===== src/rtl/alu_sched.sv =====
// alu_sched: two-requester round-robin issue scheduler for the 5-bit ALU with a credit-protected in-order response buffer.
module alu_sched #(
  parameter int REQ_DEPTH = 2,
  parameter int RES_DEPTH = 4
) (
  input  logic            clk,
  input  logic            rst,
  input  logic [1:0]      req_valid,
  output logic [1:0]      req_ready,
  input  logic [1:0][1:0] req_mode,
  input  logic [1:0][2:0] req_op,
  input  logic [1:0][4:0] req_a,
  input  logic [1:0][4:0] req_b,
  output logic            alu_a_en,
  output logic            alu_b_en,
  output logic [2:0]      alu_a_op,
  output logic [1:0]      alu_b_op,
  output logic [4:0]      alu_A,
  output logic [4:0]      alu_B,
  input  logic [5:0]      alu_C,
  output logic            rsp_valid,
  input  logic            rsp_ready,
  output logic            rsp_id,
  output logic [5:0]      rsp_c,
  output logic            rsp_err
);
  localparam int AW = $clog2(REQ_DEPTH);
  localparam int RW = $clog2(RES_DEPTH);
  logic [1:0] ne, push, pop;
  logic [1:0][14:0] head;
  logic gnt, credit, issue, last_q;
  logic [14:0] sel, alu_q, alu_d;
  logic [RW+1:0] occ;
  logic s1_v_q, s1_id_q, s1_err_q, s2_v_q, s2_id_q, s2_err_q;
  logic [7:0] rb_q [RES_DEPTH];
  logic [RW-1:0] rwr_q, rrd_q;
  logic [RW:0] rcnt_q;
  logic cap, rpop;
  // Entry layout: {mode[1:0], op[2:0], a[4:0], b[4:0]}
  for (genvar i = 0; i < 2; i++) begin : g_fifo
    logic [14:0] mem_q [REQ_DEPTH];
    logic [AW-1:0] wr_q, rd_q;
    logic [AW:0] cnt_q;
    assign ne[i] = cnt_q != '0;
    assign req_ready[i] = !rst && cnt_q != (AW+1)'(REQ_DEPTH);
    assign push[i] = req_valid[i] && req_ready[i];
    assign head[i] = mem_q[rd_q];
    always_ff @(posedge clk) begin
      if (rst) begin
        wr_q <= '0;
        rd_q <= '0;
        cnt_q <= '0;
      end else begin
        if (push[i]) begin
          mem_q[wr_q] <= {req_mode[i], req_op[i], req_a[i], req_b[i]};
          wr_q <= wr_q + 1'b1;
        end
        if (pop[i]) rd_q <= rd_q + 1'b1;
        cnt_q <= cnt_q + (AW+1)'(push[i]) - (AW+1)'(pop[i]);
      end
    end
  end
  // Credit covers everything that will land in the response buffer.
  always_comb begin
    gnt = (&ne) ? ~last_q : ne[1];
    occ = (RW+2)'(rcnt_q) + (RW+2)'(s1_v_q) + (RW+2)'(s2_v_q);
    credit = occ < (RW+2)'(RES_DEPTH);
    issue = |ne && credit;
    pop = issue ? (gnt ? 2'b10 : 2'b01) : 2'b00;
    sel = head[gnt];
    alu_d = issue ? sel : '0;
  end
  assign {alu_b_en, alu_a_en, alu_a_op, alu_A, alu_B} = alu_q;
  assign alu_b_op = alu_q[11:10];
  always_ff @(posedge clk) begin
    if (rst) begin
      alu_q <= '0;
      s1_v_q <= 1'b0;
      s1_id_q <= 1'b0;
      s1_err_q <= 1'b0;
      s2_v_q <= 1'b0;
      s2_id_q <= 1'b0;
      s2_err_q <= 1'b0;
      last_q <= 1'b1;
    end else begin
      alu_q <= alu_d;
      s1_v_q <= issue;
      s1_id_q <= gnt;
      s1_err_q <= sel[14:13] == 2'b00;
      s2_v_q <= s1_v_q;
      s2_id_q <= s1_id_q;
      s2_err_q <= s1_err_q;
      if (issue) last_q <= gnt;
    end
  end
  function automatic logic [RW-1:0] rnext(input logic [RW-1:0] p);
    return (p == RW'(RES_DEPTH - 1)) ? '0 : p + 1'b1;
  endfunction
  assign cap = s2_v_q;
  assign rsp_valid = rcnt_q != '0;
  assign rpop = rsp_valid && rsp_ready;
  assign {rsp_id, rsp_c, rsp_err} = rsp_valid ? rb_q[rrd_q] : 8'd0;
  always_ff @(posedge clk) begin
    if (rst) begin
      rwr_q <= '0;
      rrd_q <= '0;
      rcnt_q <= '0;
    end else begin
      if (cap) begin
        rb_q[rwr_q] <= {s2_id_q, s2_err_q ? 6'd0 : alu_C, s2_err_q};
        rwr_q <= rnext(rwr_q);
      end
      if (rpop) rrd_q <= rnext(rrd_q);
      rcnt_q <= rcnt_q + (RW+1)'(cap) - (RW+1)'(rpop);
    end
  end
endmodule


===== config.mk =====
export PLATFORM = ihp-sg13g2
export DESIGN_NAME = alu_sched
export DESIGN_NICKNAME = d
export VERILOG_FILES = /design/src/rtl/alu_sched.sv
export SDC_FILE = /design/constraint.sdc
export NUM_CORES = 1
export LEC_CHECK = 0
export ABC_AREA = 1
export ABC_CLOCK_PERIOD_IN_PS = 1600
export BUFFER_PORTS_ARGS = -buffer_cell sg13g2_buf_2
export CORE_MARGIN = 25
export CORE_UTILIZATION = 62
export DETAILED_ROUTE_END_ITERATION = 16
export HOLD_SLACK_MARGIN = 0.05
export PLACE_DENSITY = 0.87
export SLEW_MARGIN = 15
export SYNTH_ARGS = -nofsm -noshare
export SYNTH_HDL_FRONTEND = slang
export SYNTH_SLANG_ARGS = --single-unit

===== constraint.sdc =====
create_clock -name clk -period 1.6 [get_ports clk]
set_input_delay 0.24 -clock clk [delete_from_list [all_inputs] [get_ports clk]]
set_output_delay 0.24 -clock clk [all_outputs]
set_load 0.01 [all_outputs]

## Word-level counts from Yosys, hierarchy flattened

Memories as Yosys holds them, arrays and structs flattened. A register that Yosys moved wholly into a read port is not among the register bits.
Cells that the tools add are included.

| storage, ports and cells | value |
|---|---|
| bits in registers | 37 |
| bits in writable memories | 92 |
| bits of input ports | 41 |
| memories | 3 |

| cells by class | value |
|---|---|
| add/sub/neg operators | 14 |
| $lt $le $gt $ge | 2 |
| equality and inequality tests | 4 |
| multiplexer cells | 24 |
| bitwise logic cells | 2 |
| reduce and logical (&&, ||, !) cells | 14 |

Memories:

| memory | words | bits a word | rd ports | clocked after memory_dff | wr ports | line | RTL |
|---|---|---|---|---|---|---|---|
| rb_q | 4 | 8 | 1 | 1 | 1 | 35 | `logic [7:0] rb_q [RES_DEPTH];` |
| g_fifo[0].mem_q | 2 | 15 | 1 | 1 | 1 | 41 | `logic [14:0] mem_q [REQ_DEPTH];` |
| g_fifo[1].mem_q | 2 | 15 | 1 | 1 | 1 | 41 |  |

Operators with widths:

| kind | count |
|---|---|
| 15-bit 2-to-1 mux | 2 |
| 1-bit 2-to-1 mux | 14 |
| 2-bit 2-to-1 mux | 6 |
| 8-bit 2-to-1 mux | 1 |
| 1-bit logical AND | 6 |
| 6-bit 2-to-1 mux | 1 |
| 1-bit adder, second input constant | 4 |
| 2-bit by 1-bit adder with 2-bit output | 2 |
| 2-bit by 1-bit adder with 2-bit output, second input constant | 2 |
| 3-bit by 1-bit adder with 4-bit output | 1 |
| 4-bit by 1-bit adder with 4-bit output | 1 |
| 2-bit == test, second input constant | 2 |
| 4-bit by 3-bit < comparator with 1-bit output, second input constant | 1 |
| 2-bit != test, second input constant | 2 |
| 2-bit nonzero test | 2 |
| 2-bit OR reduction | 2 |
| 2-bit by 1-bit subtractor with 2-bit output | 2 |
| 3-bit by 1-bit adder with 3-bit output | 1 |
| 3-bit nonzero test | 1 |
| 3-bit by 1-bit subtractor with 3-bit output | 1 |
| 2-bit zero test | 1 |
| 1-bit by 2-bit < comparator with 1-bit output, second input constant | 1 |
| 1-bit NOT | 2 |
| 2-bit AND reduction | 1 |
| 1-bit zero test | 1 |

## Longest topological paths before layout

Gate-level depths: netlist (run 1).

| depth | value |
|---|---|
| depth after elaboration | 7 |
| depth in mapped cells | 10 |
| depth with buffers taken out | 10 |

## Worst setup path before layout (run 1)

No wires, ideal clock.

| timing path | value |
|---|---|
| path kind | input-to-reg |
| start point | input port rst |
| end point | memory g_fifo[0].mem_q[0][10] |
| library setup time | 127 ps |
| arrival time | 914 ps |
| data required time | 1,473 ps |
| setup slack | 559 ps |
| stages on the path | 8 |
| path buffers | 3 |
| path through | buf_8 > a21oi_1 > nand2_1 > inv_2 > nand2_1 > buf_4 > buf_4 > o21ai_1 |

| on the way | value |
|---|---|
| word-level cells in the longest chain between the ends | 6 |

Ends and longest elaborated chain:

| element | line | RTL |
|---|---|---|
| start: declaration | 7 | `input logic rst,` |
| 1-bit zero test | 45 | `assign req_ready[i] = !rst && cnt_q != (AW+1)'(REQ_DEPTH);` |
| 1-bit logical AND | 45 |  |
| net req_ready[0] | 9 | `output logic [1:0] req_ready,` |
| 1-bit logical AND | 46 | `assign push[i] = req_valid[i] && req_ready[i];` |
| 1-bit 2-to-1 mux | 54 | `if (push[i]) begin` |
| 1-bit 2-to-1 mux | 49 | `if (rst) begin` |
| 1-bit 2-to-1 mux (not written as such) | 55 | `mem_q[wr_q] <= {req_mode[i], req_op[i], req_a[i], req_b[i]};` |
| end: declaration | 41 |  |

The timed path passes the listed nets, and every way through them passes these cells.

==> results of run 1 <==
## layer usage
metal / vias to the layer above / track usage / wire [µm]
Metal4: 3 / 0.007086 / 1798
Metal5: - / 0 / 26
Metal1: 2715 / - / -
Metal2: 2502 / 0.2675 / 12880
Metal3: 271 / 0.1292 / 8935
## layout by cell type, fill, tap and decap left out, types with 4 or more instances in the layout
cell,synthesis,final
buf_8,1,17
dfrbpq_1,133,131
nor3_1,8,8
nor2_1,79,79
nand2b_1,7,7
nand2_1,104,104
buf_1,19,43
o21ai_1,65,65
nor2b_1,7,7
dlygate4sd3_1,0,35
nand3_1,8,8
inv_2,3,5
inv_1,67,70
a21oi_1,107,107
buf_4,4,34
buf_2,10,77
tiehi,1,133
mux2_1,16,16
nor2_2,4,4
## sequential cells by signal (all words and copies together), names as in the netlist, named ones only
signal	flops
g_fifo.mem_q	60
s1_v_q	1
g_fifo.cnt_q	4
s2_id_q	1
g_fifo.rd_q	2
last_q	1
cap	1
g_fifo.wr_q	2
s2_err_q	1
rrd_q	2
rwr_q	2
rb_q	32
s1_id_q	1
rcnt_q	3
s1_err_q	1
alu_q	15
## critical path, delay by kind of cell (launching register included)
family,cells,cell delay (ns)
AOI/OAI and AO/OA,3,0.33
buffers and inverters,3,0.30
DFF,1,0.22
## cell type report
class                      instances  area (µm²)  share of cell area
multi-input combinational        417        3661              0.2606
clock buffer                      49       856.4             0.06095
inverter                          71       401.0             0.02854
sequential                       133        6519              0.4640
tie                              133       965.3             0.06870
clock inverter                     5       27.22            0.001937
timing repair buffer             157        1620              0.1153
## worst min path at each step
stage	end	slack, ns	cells after the start
finish	rb_q[1][6]$_DFFE_PP_	0.08	3
global route	rb_q[1][6]$_DFFE_PP_	0.06	3
CTS	rb_q[1][6]$_DFFE_PP_	0.05	3
detailed placement	s2_err_q$_SDFF_PP0_	0.25	1
global placement	s2_err_q$_SDFF_PP0_	0.25	1
floorplan	s2_err_q$_SDFF_PP0_	0.25	1
## metrics by stage
stage	worst slack (ns)	instances	instance area (µm²)
floorplan	0.5589	788	11850
global placement	0.3504	869	12530
detailed placement	0.2988	869	12530
CTS	0.0009333	958	13990
global route	0.002443	965	14050
finish	0.09277	965	14050
## power by group through the flow
stage | clock network [mW] | registers, mW | logic [mW]
2_1_floorplan | 0 | 6.10 | 1.46
3_3_place_gp | 0 | 6.18 | 2.00
3_5_place_dp | 0 | 6.23 | 2.10
4_1_cts | 2.44 | 6.20 | 2.20
5_1_grt | 2.64 | 6.28 | 2.57
6_report | 2.44 | 6.22 | 2.29
## cells by family after synthesis
kind of cell | after synthesis
XOR/XNOR | 4
flip-flops | 133
AND/OR/NAND/NOR | 224
other | 1
buffers and inverters | 105
AO/OA/AOI/OAI | 173
multiplexers | 16
## what timing repair did
item / in CTS / in global routing
pin swaps: 0 / 0
setup buffers: 0 / 7
endpoints found under the setup margin: 7 / 8
hold endpoints to repair: 70 / 0
resized for setup: 3 / 4
hold buffers: 35 / 0
==> metrics.txt, run 1 <==
outcome=complete, but fails checks; failing checks=fanout limit; most numerous cell in the Yosys netlist=dfrbpq_1; Fin Clk Skew=0.009674 ns; switching fraction of total power=0.2462; net switching power=approximately 2.7 mW; top cell type's share of synthesized area=0.5982; category of the most critical setup path=reg -> out; CTS Sinks=~130; cell type with the highest aggregate area in the netlist=dfrbpq_1; max-cap violations=0; Final Slew Violations=0; flop2flop setup slack=about 0.26 ns; fmax=663.5 MHz; power density over cell area=779.5 mW/mm²; logic gate share of total power=0.209; pins over their fanout limit=1; number of warning messages in the yosys log=1; number of fill cells=between 500 and 600; Die H=about 180 µm; clock root buffer master=buf_4; sequential share of power=0.568; part of the cycle the worst path needs=0.9420; total CTS buffers=between 40 and 50; number of antenna cells inserted=0; area of the mapped netlist=around 0.011 mm²; final critical path time including I/O delays and setup=1.507 ns; pin count of the biggest net entering global routing=17; Critical Path End Type=output pin; total design power=10.95 mW; cell count after synthesis=~660; clock share of power=0.223; final total negative setup slack=0 ns; final number of setup-violating endpoints=0; Final Net Count=between 1000 and 1500; DR vias=5491; CTS HTree Levels=5; CTS clk-pin slew, worst paths=approximately 0.04 ns; RSZ-0062 raised after global routing=false; Data required, critical path=approximately 1.4 ns; Chip Width=182.5 µm; final design utilization=0.8282; path class of the lowest-slack min-delay path=in -> reg; commonest cells in the synthesized netlist=dfrbpq_1, a21oi_1, nand2_1; largest fanout on the critical path=7; origin of the critical flop-to-flop path=g_fifo[0].cnt_q[0]$_SDFF_PP0_; critical path endpoint=rsp_c[5]; post-synth cell types=27; HP Start=alu_C[5]; count of unresolved DRC violations after routing=0; R2R cell count=7; CP startpoint kind=flop; number of search-and-repair iterations in the first detailed-routing pass=5; number of core rows=34; clock latency of the later-clocked register in the worst-skew pair=0.42 ns; total global routing track utilization=0.09676; deepest clock path buffer count=3; signed area change from the synthesized netlist to the final layout=29.00%; delay of the slowest cell on the worst path=0.22 ns; transition time at the pin with the least slew margin=0.4107 ns; mean post-synth cell area=16.60 µm²; clock tree from TritonCTS=done; worst voltage drop across the vdd grid=roughly 7.1 mV; iteration-0 DRC count of the detailed router=399; slowest library cell on the worst path=dfrbpq_2; post-synthesis mux area share=0.02665; initial core utilization=0.6420; parity-gate share of the synthesized area counting xor and xnor cells=0.005331; simple logic cell fraction of the synthesized area=0.1596; Critical Path AT=1.27 ns; area enclosed by the die boundary=between 0.03 and 0.04 mm²; cell types with the largest area share after synthesis=dfrbpq_1, a21oi_1, nand2_1, o21ai_1, nor2_1; share of final-layout standard cells stronger than drive strength 1=0.1503; post-synthesis compound-gate area fraction=0.1446; smallest hold slack=around 0.075 ns; overall routed net length=~24000 µm; Core Area=between 0.015 and 0.02 mm²; detailed-route vias per instance=5.690; Int Pwr=8.255 mW; IO buf count=approximately 70; capture instance of the worst register-to-register path=g_fifo[0].mem_q[1][9]$_DFFE_PP_; CP cell instances=inv_2, buf_2, a21oi_1, o21ai_1, a21oi_1, buf_2; post-route antenna net violation count=0; most used flip-flop cell after synthesis=dfrbpq_1; number of ports placed on the die boundary=slightly below 70; total gr overflow=0; post-detailed-route wirelength per cell=~24 µm; number of tapcells=0; Leak Pwr=roughly 290 nW; global-route wire length before repair=37320 µm; sequential area share after synthesis=0.5982; largest family of logic cells by synthesized area=simple AND/OR/NAND/NOR gates; count of state elements after synthesis=about 130; headroom to the max-slew limit=0.8362; via count of the first global-routing pass=5496; final number of hold-violating endpoints=0; HPWL after detailed placement=approximately 16000 µm; placer's final routability congestion estimate=~0.5; number of antenna violations at the first check in global routing=0
Note: power is estimated with default switching activity, not from simulation.
==> inputs of run 2 (changes only) <==
Settings changed: ABC_AREA 1 to unset.
==> run 2 against run 1 <==
Compared with the run above: the run still ends with fanout limit unresolved; sequential power about the same; register-to-register slack better by 0.05 ns; hold slack better by 0.028 ns; clock power about the same; core utilization down 1.2 points; combinational power down 5%; synthesized area up 1.3%; total power down 1.0%; global-route usage down 1.1 points; setup slack better by 0.0022 ns; maximum frequency up 0.15%; clock-buffer cell count unchanged; critical path type unchanged.
==> metrics.txt, run 2 <==
outcome=complete, but fails checks; failing checks=fanout limit; pins over their fanout limit=1; detailed-route vias per instance=5.433; total CTS buffers=approximately 50; sequential area share after synthesis=0.5907; DR vias=between 4000 and 5000; signed area change from the synthesized netlist to the final layout=25.93%; post-synthesis mux area share=0.2069; Final Net Count=a little over 800; deepest clock path buffer count=3; clock root buffer master=buf_4; max-cap violations=0; part of the cycle the worst path needs=0.9406; cell type with the highest aggregate area in the netlist=dfrbpq_1; area enclosed by the die boundary=approximately 0.034 mm²; via count of the first global-routing pass=roughly 4500; mean post-synth cell area=between 20 and 25 µm²; number of core rows=34; Core Area=between 0.015 and 0.02 mm²; initial core utilization=0.6478; path class of the lowest-slack min-delay path=in -> reg; Final Slew Violations=0; cell types with the largest area share after synthesis=dfrbpq_1, mux2_1, nor2_1, mux4_1, a21oi_1; number of tapcells=0; RSZ-0062 raised after global routing=false; parity-gate share of the synthesized area counting xor and xnor cells=0.01579; IO buf count=68; CTS Sinks=around 130; CP cell instances=or3_2, buf_1, and2_1, buf_2; top cell type's share of synthesized area=0.5907; total global routing track utilization=0.08543; category of the most critical setup path=reg -> out; overall routed net length=about 20000 µm; Die H=~180 µm; clock tree from TritonCTS=done; worst voltage drop across the vdd grid=just over 5 mV; post-route antenna net violation count=0; most numerous cell in the Yosys netlist=dfrbpq_1; final total negative setup slack=0 ns; Chip Width=around 180 µm; Fin Clk Skew=between 0.01 and 0.015 ns; fmax=664.4 MHz; final number of hold-violating endpoints=0; final critical path time including I/O delays and setup=~1.5 ns; HPWL after detailed placement=between 10000 and 15000 µm; share of final-layout standard cells stronger than drive strength 1=0.1877; most used flip-flop cell after synthesis=dfrbpq_1; number of ports placed on the die boundary=69; power density over cell area=780.3 mW/mm²; largest family of logic cells by synthesized area=multiplexers; number of antenna cells inserted=0; setup bufs post-CTS=0; post-synthesis compound-gate area fraction=0.03931; cell count after synthesis=482; most used cells in the layout excluding fill and tap cells=dfrbpq_1, tiehi, mux2_1; simple logic cell fraction of the synthesized area=0.1061; headroom to the max-slew limit=0.8597; largest fanout on the critical path=8; pin count of the biggest net entering global routing=17; total gr overflow=0; count of state elements after synthesis=133; final number of setup-violating endpoints=0; post-detailed-route wirelength per cell=between 20 and 30 µm; post-synth cell types=34; CP startpoint kind=flop; area of the mapped netlist=approximately 0.011 mm²; Critical Path End Type=output pin; commonest cells in the synthesized netlist=dfrbpq_1, mux2_1, nor2_1; clock latency of the later-clocked register in the worst-skew pair=roughly 0.43 ns; max reg flops=60; flop2flop setup slack=around 0.31 ns; number of antenna violations at the first check in global routing=0; crit path buf inv count=2; count of unresolved DRC violations after routing=0; Top Registers=g_fifo.mem_q x60, rb_q x32, alu_q x15; CTS HTree Levels=5; top register by number of flip-flops=g_fifo.mem_q; global-route wire length before repair=between 30000 and 40000 µm; Largest delay share family, worst path=simple AND/OR/NAND/NOR gates; number of search-and-repair iterations in the first detailed-routing pass=4; total design power=about 11 mW; Data required, critical path=about 1.4 ns; delay of the slowest cell on the worst path=between 0.2 and 0.3 ns; Critical Path AT=1.27 ns; transition time at the pin with the least slew margin=0.3517 ns; iteration-0 DRC count of the detailed router=between 200 and 250; Leak Pwr=around 300 nW; CTS clk-pin slew, worst paths=about 0.03 ns; number of warning messages in the yosys log=1; placer's final routability congestion estimate=around 0.5; slowest library cell on the worst path=or3_2
==> run 2: cell count changes in the layout (fill, tap and decap cells not counted), moves of 12 or more <==
cell     before  now
mux2_1       16  109
nand2_1     104   12
a21oi_1     107   31
inv_1        70    9
o21ai_1      65    8
nor2_1       79   46
nor2b_1       7   24
buf_1        43   29
and2_1        0   12
==> run 2: layout make-up <==
| class | instances | area, µm² |
|---|---|---|
| Clock inverter | 5 | 27.22 |
| Inverter | 5 | 29.03 |
| Clock buffer | 49 | 856.4 |
| Tie cell | 133 | 965.3 |
| Fill cell | 589 | 3137 |
| Sequential cell | 133 | 6516 |
| Multi-Input combinational cell | 308 | 4061 |
| Timing Repair Buffer | 134 | 1435 |
==> run 2: kinds of logic after synthesis <==
group | Yosys count
other cells | 1
buf+inv | 40
mux | 117
simple gates | 134
compound gates | 45
flops | 133
xor+xnor | 12
==> run 2: timing repair <==
item,4_1_cts,5_1_grt
hold buffers,32,0
resized for setup,0,1
setup endpoints to repair,0,1
endpoints found under the hold margin,64,0
==> run 2: metrics by stage <==
| step | util | setup slack, ns | hold slack [ns] | instances | cell area, µm² |
|---|---|---|---|---|---|
| after floorplan | - | 0.5507 | 0.2464 | 614 | 11990 |
| after global placement | 0.7328 | 0.3541 | 0.2510 | 681 | 12480 |
| after detailed placement | 0.7328 | 0.3027 | 0.2534 | 681 | 12480 |
| after CTS | 0.8154 | 0.05670 | 0.08854 | 767 | 13880 |
| after global routing | 0.8158 | 0.01095 | 0.08353 | 767 | 13890 |
| final | 0.8158 | 0.09499 | 0.1035 | 767 | 13890 |
==> run 2: path summary, 6_finish.rpt <==
kind	from	to	depth (start not counted)
worst max-delay path	rcnt_q[1]$_SDFF_PP0_	rsp_err	4
worst min-delay path	rsp_ready	flop	4
worst max register to register	g_fifo[0].cnt_q[0]$_SDFF_PP0_	alu_q[8]$_SDFF_PP0_	7
worst min register to register	s1_err_q$_SDFF_PP0_	s2_err_q$_SDFF_PP0_	1
==> run 2: power by group <==
group / switching [mW] / internal (mW)
Clock: 0.970 / 1.49
Sequential: 0.384 / 5.82
Combinational: 0.998 / 1.17
Total: 2.35 / 8.49
==> run 2: layer usage <==
metal | up-vias | routed length [µm] | part of all wire | GRT usage
Metal2 | 1880 | 12400 | 0.60 | 0.2413
Metal5 | - | 0 | 0 | 0
Metal1 | 2197 | - | - | -
Metal3 | 90 | 7549 | 0.37 | 0.1122
Metal4 | 0 | 604 | 0.029 | 0.003731
==> run 2: worst reg2reg max path, stage delays in order (launching register included) <==
cell and delay, ns:
dfrbpq_1 0.23, o21ai_1 0.17, nand2b_1 0.24, buf_8 0.15, buf_1 0.14, nor2_1 0.12
a21oi_1 0.07, nor2_2 0.05
==> inputs of run 3 (changes only) <==
Settings changed: ABC_CLOCK_PERIOD_IN_PS 1600 to 1800, PLACE_DENSITY 0.87 to 0.95, SLEW_MARGIN 15 to unset.
Clock period 1.6 ns to 1.8 ns, I/O delays scaled along.
==> run 3 against run 2 <==
Compared with the run above: the flow still finishes with violations (fanout limit); critical endpoint is now rsp_c[1]; critical path type unchanged; register-to-register slack improved by 0.11 ns; setup slack improved by 0.15 ns; largest power group unchanged; clock-buffer cell count did not move; sequential share of layout area rose by 0.40 points; die area did not move; via count rose by 10%; routed wire length rose by 14%; cell count fell by 1.2%; global-route usage rose by 1.0 points; first-iteration DRC count rose by 22%; clock skew rose by 0.0026 ns.
==> metrics.txt, run 3 (synthesis gave the netlist of run 2 again) <==
outcome=complete, but fails checks; failing checks=fanout limit; CP cell instances=or3_2, buf_1, and2_1, buf_2; pin count of the biggest net entering global routing=17; crit path buf inv count=2; Routed Metal4 length=~2000 µm; max reg flops=60; delay of the slowest cell on the worst path=between 0.2 and 0.25 ns; IO buf count=68; smallest hold slack=0.06797 ns; number of tapcells=0; logic gate share of total power=0.198; overall routed net length=roughly 23000 µm; RSZ-0062 raised after global routing=false; transition time at the pin with the least slew margin=0.3713 ns; Chip Width=about 180 µm; number of core rows=34; sequential share of power=0.575; total global routing track utilization=0.09542; most used cells in the layout excluding fill and tap cells=tiehi, dfrbpq_1, mux2_1; total area of multi-input combinational cells=0.004061 mm²; switching fraction of total power=0.2272; slowest library cell on the worst path=dfrbpq_1; number of search-and-repair iterations in the first detailed-routing pass=4; part of the cycle the worst path needs=0.8613; Leak Pwr=between 300 and 400 nW; worst voltage drop across the vdd grid=roughly 6 mV; CP startpoint kind=flop; total design power=about 9.7 mW; CTS Sinks=between 100 and 150; area enclosed by the die boundary=roughly 0.034 mm²; total CTS buffers=just under 50; post-route antenna net violation count=0; clock root buffer master=buf_4; CTS clk-pin slew, worst paths=~0.040 ns; Largest delay share family, worst path=simple AND/OR/NAND/NOR gates; Core Area=0.01703 mm²; number of antenna cells inserted=0; most frequent standard cell in the layout excluding fill and tap cells=tiehi; net switching power=~2.2 mW; final number of setup-violating endpoints=0; Die H=about 180 µm; fmax=around 650 MHz; final number of hold-violating endpoints=0; Final Slew Violations=0; total gr overflow=0; final design utilization=0.8091; Int Pwr=~7.5 mW; number of fill cells=approximately 540; Critical Path End Type=output pin; max-cap violations=0; largest fanout on the critical path=8; setup bufs post-CTS=0; DR vias=around 4600; placer's final routability congestion estimate=approximately 0.5; Top Registers=g_fifo.mem_q x60, rb_q x32, alu_q x15; final total negative setup slack=0 ns; post-detailed-placement cell area=around 0.012 mm²; power density over cell area=slightly above 700 mW/mm²; path class of the lowest-slack min-delay path=in -> reg; iteration-0 DRC count of the detailed router=300; Metal3 routed WL=between 8000 and 9000 µm; clock latency of the later-clocked register in the worst-skew pair=~0.44 ns; Final Net Count=~800; clock tree from TritonCTS=done; post-detailed-route wirelength per cell=~31 µm; detailed-route vias per instance=6.049; headroom to the max-slew limit=0.8519; Fin Clk Skew=between 0.01 and 0.015 ns; HPWL after detailed placement=between 10000 and 15000 µm; share of final-layout standard cells stronger than drive strength 1=0.1873; deepest clock path buffer count=3; top register by number of flip-flops=g_fifo.mem_q; initial core utilization=0.6478; clock share of power=0.227; pins over their fanout limit=1; Critical Path AT=about 1.3 ns; cell area after layout=0.01378 mm²; signed area change from the synthesized netlist to the final layout=24.91%; via count of the first global-routing pass=~4800; count of unresolved DRC violations after routing=0; final critical path time including I/O delays and setup=~1.6 ns; Data required, critical path=between 1.5 and 2 ns; CTS HTree Levels=5; category of the most critical setup path=reg -> out; global-route wire length before repair=35680 µm; number of antenna violations at the first check in global routing=0; number of ports placed on the die boundary=approximately 70; Metal2 Wirelength=around 13000 µm; area used by sequential logic in the layout=~0.0065 mm²
run 3: changes by cell type in the layout (fill, tap and decap cells not counted), sizes merged:
cell and delta:
buf -7, dlygate4sd3 -2
run 3: area by class of cell:
type / count / area share
timing repair buffer: 125 / 0.09588
clock inverter: 5 / 0.001976
tie: 133 / 0.07006
clock buffer: 49 / 0.06216
sequential: 133 / 0.4731
inverter: 5 / 0.002107
multi-input combinational: 308 / 0.2947
run 3: metal layers:
metal   share of wire  track usage  vias up
Metal1              -            -     2185
Metal2           0.56       0.2684     2150
Metal3           0.36       0.1200      250
Metal4          0.083      0.01213        0
Metal5              0            0        -
run 3: what timing repair did:
action,in CTS,in global routing
setup endpoints to repair,0,1
endpoints found under the hold margin,52,2
hold buffers,28,2
gates resized for setup,0,1
run 3: final timing paths:
| check | end | slack [ns] | cells after the start | from |
|---|---|---|---|---|
| hold reg to reg | s2_id_q$_SDFF_PP0_ | 0.27 | 1 | s1_id_q$_SDFF_PP0_ |
| setup reg to reg | g_fifo[0].mem_q[0][8]$_DFFE_PP_ | 0.42 | 6 | g_fifo[0].cnt_q[1]$_SDFF_PP0_ |
| setup / recovery | rsp_c[1] | 0.25 | 4 | rcnt_q[1]$_SDFF_PP0_ |
| hold / removal | g_fifo[0].mem_q[1][3]$_DFFE_PP_ | 0.07 | 2 | req_b[3] |
run 3: metrics by stage:
step	setup slack, ns	instances
after floorplan	0.7207	614
final	0.2497	758
after global placement	0.4516	674
after detailed placement	0.3810	674
after global routing	0.1445	758
after CTS	0.07843	756
run 3: power by group through the flow:
| stage | Clock (mW) | Sequential (mW) | Combinational, mW |
|---|---|---|---|
| after global placement | 0 | 5.53 | 1.66 |
| after CTS | 2.18 | 5.56 | 1.86 |
| final | 2.20 | 5.58 | 1.92 |
| after detailed placement | 0 | 5.58 | 1.75 |
| after floorplan | 0 | 5.42 | 1.40 |
| after global routing | 2.34 | 5.65 | 2.08 |
run 3: worst reg2reg max path, delay by kind of cell (launching register included):
family,cells,stage delay [ns]
AND/OR/NAND/NOR,4,0.55
buffers and inverters,1,0.27
flip-flops,1,0.23
multiplexers,1,0.21
